$ cat src/rtl/key_press_classifier.sv
// key_press_classifier: turns a debounced button level into short/long/repeat event pulses
module key_press_classifier #(
  parameter int CNT_W         = 27,
  parameter int MIN_CYCLES    = 50_000,
  parameter int LONG_CYCLES   = 50_000_000,
  parameter int REPEAT_CYCLES = 10_000_000
) (
  input  logic clk,
  input  logic rst_n,
  input  logic en,
  input  logic key,
  output logic short_pulse,
  output logic long_pulse,
  output logic repeat_pulse,
  output logic held
);
  typedef enum logic [1:0] {WAIT_REL, IDLE, PRESS, LONG} state_t;
  localparam logic [CNT_W-1:0] MIN_C  = CNT_W'(MIN_CYCLES);
  localparam logic [CNT_W-1:0] LONG_C = CNT_W'(LONG_CYCLES);
  localparam logic [CNT_W-1:0] REP_C  = CNT_W'(REPEAT_CYCLES);
  state_t state, state_n;
  logic key_q;
  logic [CNT_W-1:0] hold_cnt, hold_n, rep_cnt, rep_n, hold_inc, rep_inc;
  logic short_n, long_n, repeat_n, held_n;
  assign hold_inc = &hold_cnt ? hold_cnt : hold_cnt + 1'b1;
  assign rep_inc  = &rep_cnt ? rep_cnt : rep_cnt + 1'b1;
  // next state, counters and pulse decisions; en=0 forces the release lockout
  always_comb begin
    state_n  = state;
    hold_n   = hold_cnt;
    rep_n    = rep_cnt;
    short_n  = 1'b0;
    long_n   = 1'b0;
    repeat_n = 1'b0;
    if (!en) begin
      state_n = WAIT_REL;
      hold_n  = '0;
      rep_n   = '0;
    end else begin
      case (state)
        WAIT_REL: if (!key_q) state_n = IDLE;
        IDLE: if (key_q) begin
          state_n = PRESS;
          hold_n  = CNT_W'(1);
        end
        PRESS: if (key_q) begin
          hold_n = hold_inc;
          if (hold_inc == LONG_C) begin
            state_n = LONG;
            long_n  = 1'b1;
            rep_n   = '0;
          end
        end else begin
          short_n = hold_cnt >= MIN_C;
          state_n = IDLE;
          hold_n  = '0;
        end
        LONG: if (!key_q) begin
          state_n = IDLE;
          hold_n  = '0;
          rep_n   = '0;
        end else if (REPEAT_CYCLES != 0) begin
          repeat_n = rep_inc == REP_C;
          rep_n    = repeat_n ? '0 : rep_inc;
        end
        default: state_n = WAIT_REL;
      endcase
    end
    held_n = state_n == PRESS || state_n == LONG;
  end
  // state, input sample and registered outputs; reset starts locked out as if the key were held
  always_ff @(posedge clk) begin
    if (!rst_n) begin
      state        <= WAIT_REL;
      key_q        <= 1'b1;
      hold_cnt     <= '0;
      rep_cnt      <= '0;
      short_pulse  <= 1'b0;
      long_pulse   <= 1'b0;
      repeat_pulse <= 1'b0;
      held         <= 1'b0;
    end else begin
      state        <= state_n;
      key_q        <= key;
      hold_cnt     <= hold_n;
      rep_cnt      <= rep_n;
      short_pulse  <= short_n;
      long_pulse   <= long_n;
      repeat_pulse <= repeat_n;
      held         <= held_n;
    end
  end
endmodule

$ cat config.mk
export PLATFORM = asap7
export DESIGN_NAME = key_press_classifier
export DESIGN_NICKNAME = d
export VERILOG_FILES = /design/src/rtl/key_press_classifier.sv
export SDC_FILE = /design/constraint.sdc
export NUM_CORES = 1
export LEC_CHECK = 0
export BUFFER_PORTS_ARGS = -buffer_cell BUFx2_ASAP7_75t_R
export CELL_PAD_IN_SITES_DETAIL_PLACEMENT = 1
export CELL_PAD_IN_SITES_GLOBAL_PLACEMENT = 1
export CORE_MARGIN = 2
export CORE_UTILIZATION = 40
export CORNER = TC
export DETAILED_ROUTE_END_ITERATION = 6
export PLACE_DENSITY = 0.75
export SKIP_CTS_REPAIR_TIMING = 1
export SLEW_MARGIN = 20
export SYNTH_ARGS = -nofsm -noshare
export SYNTH_HDL_FRONTEND = slang
export SYNTH_SLANG_ARGS = --single-unit
$ cat constraint.sdc
# times in ps, capacitances in fF
create_clock -name clk -period 590 [get_ports clk]
set_input_delay 88.5 -clock clk [delete_from_list [all_inputs] [get_ports clk]]
set_output_delay 88.5 -clock clk [all_outputs]
set_load 2 [all_outputs]
# [Word level (Yosys, flattened, before mapping)]
# Index checks and enable logic that the tools add are counted.
[totals] reg_bits=61 latch_bits=0 ram_bits=0 mem_bits_ro=0 inputBits=4 n_memories=0
[op_classes] add_sub_neg=2 multipliers=0 div=0 n_lt_le_gt_ge=1 eq_ne=11 n_shift=0 muxes=18 bitwise=3 reduce_logical=13
[ops] cell="$mux 27" count=9
[ops] cell="$pmux 27 s3" count=1
[ops] cell="$add 27x1->27 const B" count=2
[ops] cell="$pmux 27 s2" count=1
[ops] cell="$reduce_and 27->1" count=2
[ops] cell="$eq 27x24->1 const B" count=1
[ops] cell="$eq 27x26->1 const B" count=1
[ops] cell="$ge 27x16->1 const B" count=1
[ops] cell="$mux 2" count=5
[ops] cell="$eq 2x2->1 const B" count=4
[ops] cell="$ne 2x2->1 const B" count=4
[ops] cell="$reduce_and 4->1" count=2
[ops] cell="$pmux 2 s3" count=1
[ops] cell="$reduce_and 3->1" count=2
[ops] cell="$reduce_or 4->1" count=1
[ops] cell="$not 1->1" count=3
[ops] cell="$reduce_bool 3->1" count=1
[ops] cell="$eq 2x1->1 const B" count=1
[ops] cell="$logic_not 2->1" count=1
[ops] cell="$reduce_and 2->1" count=1
[ops] cell="$reduce_bool 2->1" count=1
[ops] cell="$reduce_or 2->1" count=1
[ops] cell="$logic_or 1x1->1" count=1
[ops] cell="$mux 1" count=1

# [Depth between registers and ports, before layout]
[depth] ltp_word=9 depth_mapped=13

# [Worst setup path before layout]
# No wires, ideal clock.
[synth_timing] kind="register to register" from="register rep_cnt[3]" to="register rep_cnt[12]" arrival_time_ps=475.6 required_ps=584.3 path_slack_ps=108.7 stages_incl_launch_ff=14 synth_period_minus_slack_ps=481.3 cell_sequence="DFFHQNx1 > BUFx4f > OR5x1 > BUFx6f > NOR2x1 > AND3x1 > BUFx2 > OR2x4 > BUFx2 > XOR2x2 > OR5x1 > OR4x2 > OA211x2 > AO21x2"
[synth_between] elab_chain_len=6
[synth_lines] item="start: declaration" line_no="23" rtl="logic [CNT_W-1:0] hold_cnt, hold_n, rep_cnt, rep_n, hold_inc, rep_inc;"
[synth_lines] item="start signal: assignment" line_no="86" rtl="rep_cnt <= rep_n;"
[synth_lines] item="$add 27x1->27 / $reduce_and 27->1 (equally long branches)" line_no="26" rtl="assign rep_inc = &rep_cnt ? rep_cnt : rep_cnt + 1'b1;"
[synth_lines] item="$mux 27 *" line_no="26"
[synth_lines] item="$eq 27x24->1" line_no="63" rtl="repeat_n = rep_inc == REP_C;"
[synth_lines] item="$mux 27 *" line_no="64" rtl="rep_n = repeat_n ? '0 : rep_inc;"
[synth_lines] item="$mux 27 *" line_no="58" rtl="LONG: if (!key_q) begin"
[synth_lines] item="$pmux 27 s2 *" line_no="40" rtl="case (state)"
# Every way passes the cells marked *; elsewhere a longest branch is shown, timed or not.
# A chain may end at the register's enable or synchronous reset.

# [Worst setup path after layout]
[layout_timing] from="register rep_cnt[1]" to="register rep_cnt[9]"
# The elaborated chain is that of the path after synthesis.

==> results.ini <==
[worst_hold_path]
hp-start = rst_n
hp-class = input pin to flip-flop
hold_path_depth = 2

[pwr]
p_leak_nw = 61.3
power_density_mw_per_mm2 = 3380
vdd_drop_max_mv = 0.997

[floorplan]
die_x_um = 16.4
core_region_area_sq_um = 150
die_area_sq_um = 270
boundaryPins = 8
start_util = 0.411
die_y_um = 16.4
rows = 45

[clock_network]
cts_buffers = 9
h-tree-depth = 3
clk_latency_ps = 64
cts_tree = built
path_clk_slew_ps = 20
cts_num_sinks = 60
clk_root_buffer_cell = BUFx4
cts_max_path_buffers = 2

[outcome]
status = complete, no violations

[synth]
synthCells = 506
synth_nets = 510
syn_area_sq_um = 61.8
synth.area.top_cells = DFFHQNx1 (28%), OA21x2 (6.6%), OR3x1 (5.9%), OAI21x1 (5.1%), OR4x1 (4.5%)
synth_top_cell_by_area = DFFHQNx1
syn_area_per_cell_sq_um = 0.122
yosysUniqueCellTypes = 39
synth_top_area_share = 0.283
synth_warnings = 1
seq_area_frac_synth = 0.283
async_flop_share = 0
ys_seq_elements = 60
synth_ff_type = DFFHQNx1

[sta]
rsz0062_at_grt = no
setup_viol = 0
fin_crit_sh = 0.913
final.setup.tns_ps = 0
min_period_ps = 539
final_max_slew_viol_count = 0
relSlewSlack = 0.509
hold_viol = 0
worst_pin_slew_ps = 157
clock.fmax_mhz = 1860
skew_ps = 4.54

[layout]
diodes = 0
drive_gt1_frac = 0.264
stdcell_area_sq_um = 64.0
syn_to_final_growth_pct = 3.49
fin_nets = 499

[drt]
m3WireLength_um = 647
first_pass_iters = 3
drtAntennaViolNets = 0
routed_wl_um = 1360
drt_iter0_drc = 114
wl_m4_um = 107
wl_m2_um = 581
vias_per_cell = 7.87
vias = 4621
drc = 0
wl_per_cell_um = 2.32

[critical_path]
rr_worst_depth = 9
cp-end-kind = flip-flop
startpoint_type = flip-flop
required_ps = 648
crit_path_start = rep_cnt[1]$_SDFFE_PN0P_
crit_type = flip-flop to flip-flop
worstPathMaxFanout = 9
critical_path_arrival_ps = 596
reg2reg_from = rep_cnt[1]$_SDFFE_PN0P_

[global_routing]
grt_max_degree = 22
grt_first_pass_wirelength_um = 2190
overflow = 0
grt_pass1_vias = 4306
grtUsageTotal = 0.0631

[run]
cap_violations = 0

[placement]
dp_hpwl_um = 1010
gp_congestion = 0.568
port_buffers = 7
placed_cell_area_sq_um = 62.4

## state kept, by name (all words and copies together) (netlist names)
register and count:
key_q 1, held 1, long_pulse 1, state 1, short_pulse 1, hold_cnt 27, rep_cnt 27, repeat_pulse 1
## layer usage
| metal | up-vias | GRT usage | share of wire |
|---|---|---|---|
| M6 | 0 | 0 | 0 |
| M3 | 203 | 0.119 | 0.47 |
| M4 | 16 | 0.0161 | 0.079 |
| M2 | 2599 | 0.152 | 0.43 |
| M5 | 0 | 0.0199 | 0.019 |
| M7 | - | 0 | 0 |
| M1 | 1803 | - | - |
## through the flow
stage | util | power, mW | setup WS (ps) | hold slack, ps | cells
floorplan | - | 0.131 | 109 | 55.3 | 506
global placement | 0.416 | 0.132 | 64.2 | 57.2 | 574
detailed placement | 0.416 | 0.132 | 61.1 | 59.9 | 574
CTS | 0.426 | 0.218 | 55.1 | 34.2 | 587
global route | 0.426 | 0.222 | 38.6 | 32.9 | 587
finish | 0.426 | 0.216 | 51.4 | 36.2 | 587
## synthesized netlist by cell type, types with 12 or more instances
cell and number:
NOR2x1 24, BUFx2 25, XNOR2x2 14, NAND2x1 15, AOI21x1 13, OA21x2 40
OAI22x1 15, OR3x1 42, DFFHQNx1 60, AO21x1 30, OR2x2 15, OR4x1 27
AND2x2 12, AND3x1 13, OAI21x1 27, INVx1 47
## worst paths after layout
kind / end / slack [ps]
worst max-delay path: rep_cnt[9]$_SDFFE_PN0P_ / 51
worst min-delay path: key_q$_SDFF_PN1_ / 36
worst max register to register: rep_cnt[9]$_SDFFE_PN0P_ / 51
worst min register to register: rep_cnt[10]$_SDFFE_PN0P_ / 59
## layout make-up
type                            instances  area, sq um
Fill cell                             926         86.3
Multi-Input combinational cell        364         39.2
Sequential cell                        60         17.5
Tap cell                               90         2.62
Inverter                               47         2.06
Clock buffer                           12         1.44
Timing Repair Buffer                   13         1.04
Clock inverter                          1       0.0729
## cell usage in the layout, fill, tap and decap left out, types with 12 or more instances in the layout
master / n
OR3x1: 42
XNOR2x2: 14
NOR2x1: 24
NAND2x1: 15
OR4x1: 27
INVx1: 47
OAI22x1: 15
OAI21x1: 27
AOI21x1: 13
AO21x1: 30
DFFHQNx1: 60
AND3x1: 13
AND2x2: 12
OR2x2: 15
OA21x2: 40
## power breakdown
part	switching, mW	leakage, nW	internal (mW)
clock	0.0434	1.90	0.0452
combinational	0.00439	46.2	0.00270
sequential	0.000340	13.1	0.120
## worst max-delay path: stages, from the launching register on
cell,delay (ps)
DFFHQNx1,81
OR5x1,77
NOR2x1,47
AND3x1,72
OR2x4,52
XOR2x2,29
OR5x1,40
OR4x2,58
OA211x2,43
AO21x2,27
## kinds of logic (layout without fill, tap and decap cells)
group,after synthesis,count (layout),synth area share
AO/OA/AOI/OAI,157,157,0.286
buffers and inverters,82,73,0.0821
AND/OR/NAND/NOR,185,185,0.291
flip-flops,60,60,0.283
XOR/XNOR,22,22,0.0576
(Power assumes the default switching activity.)
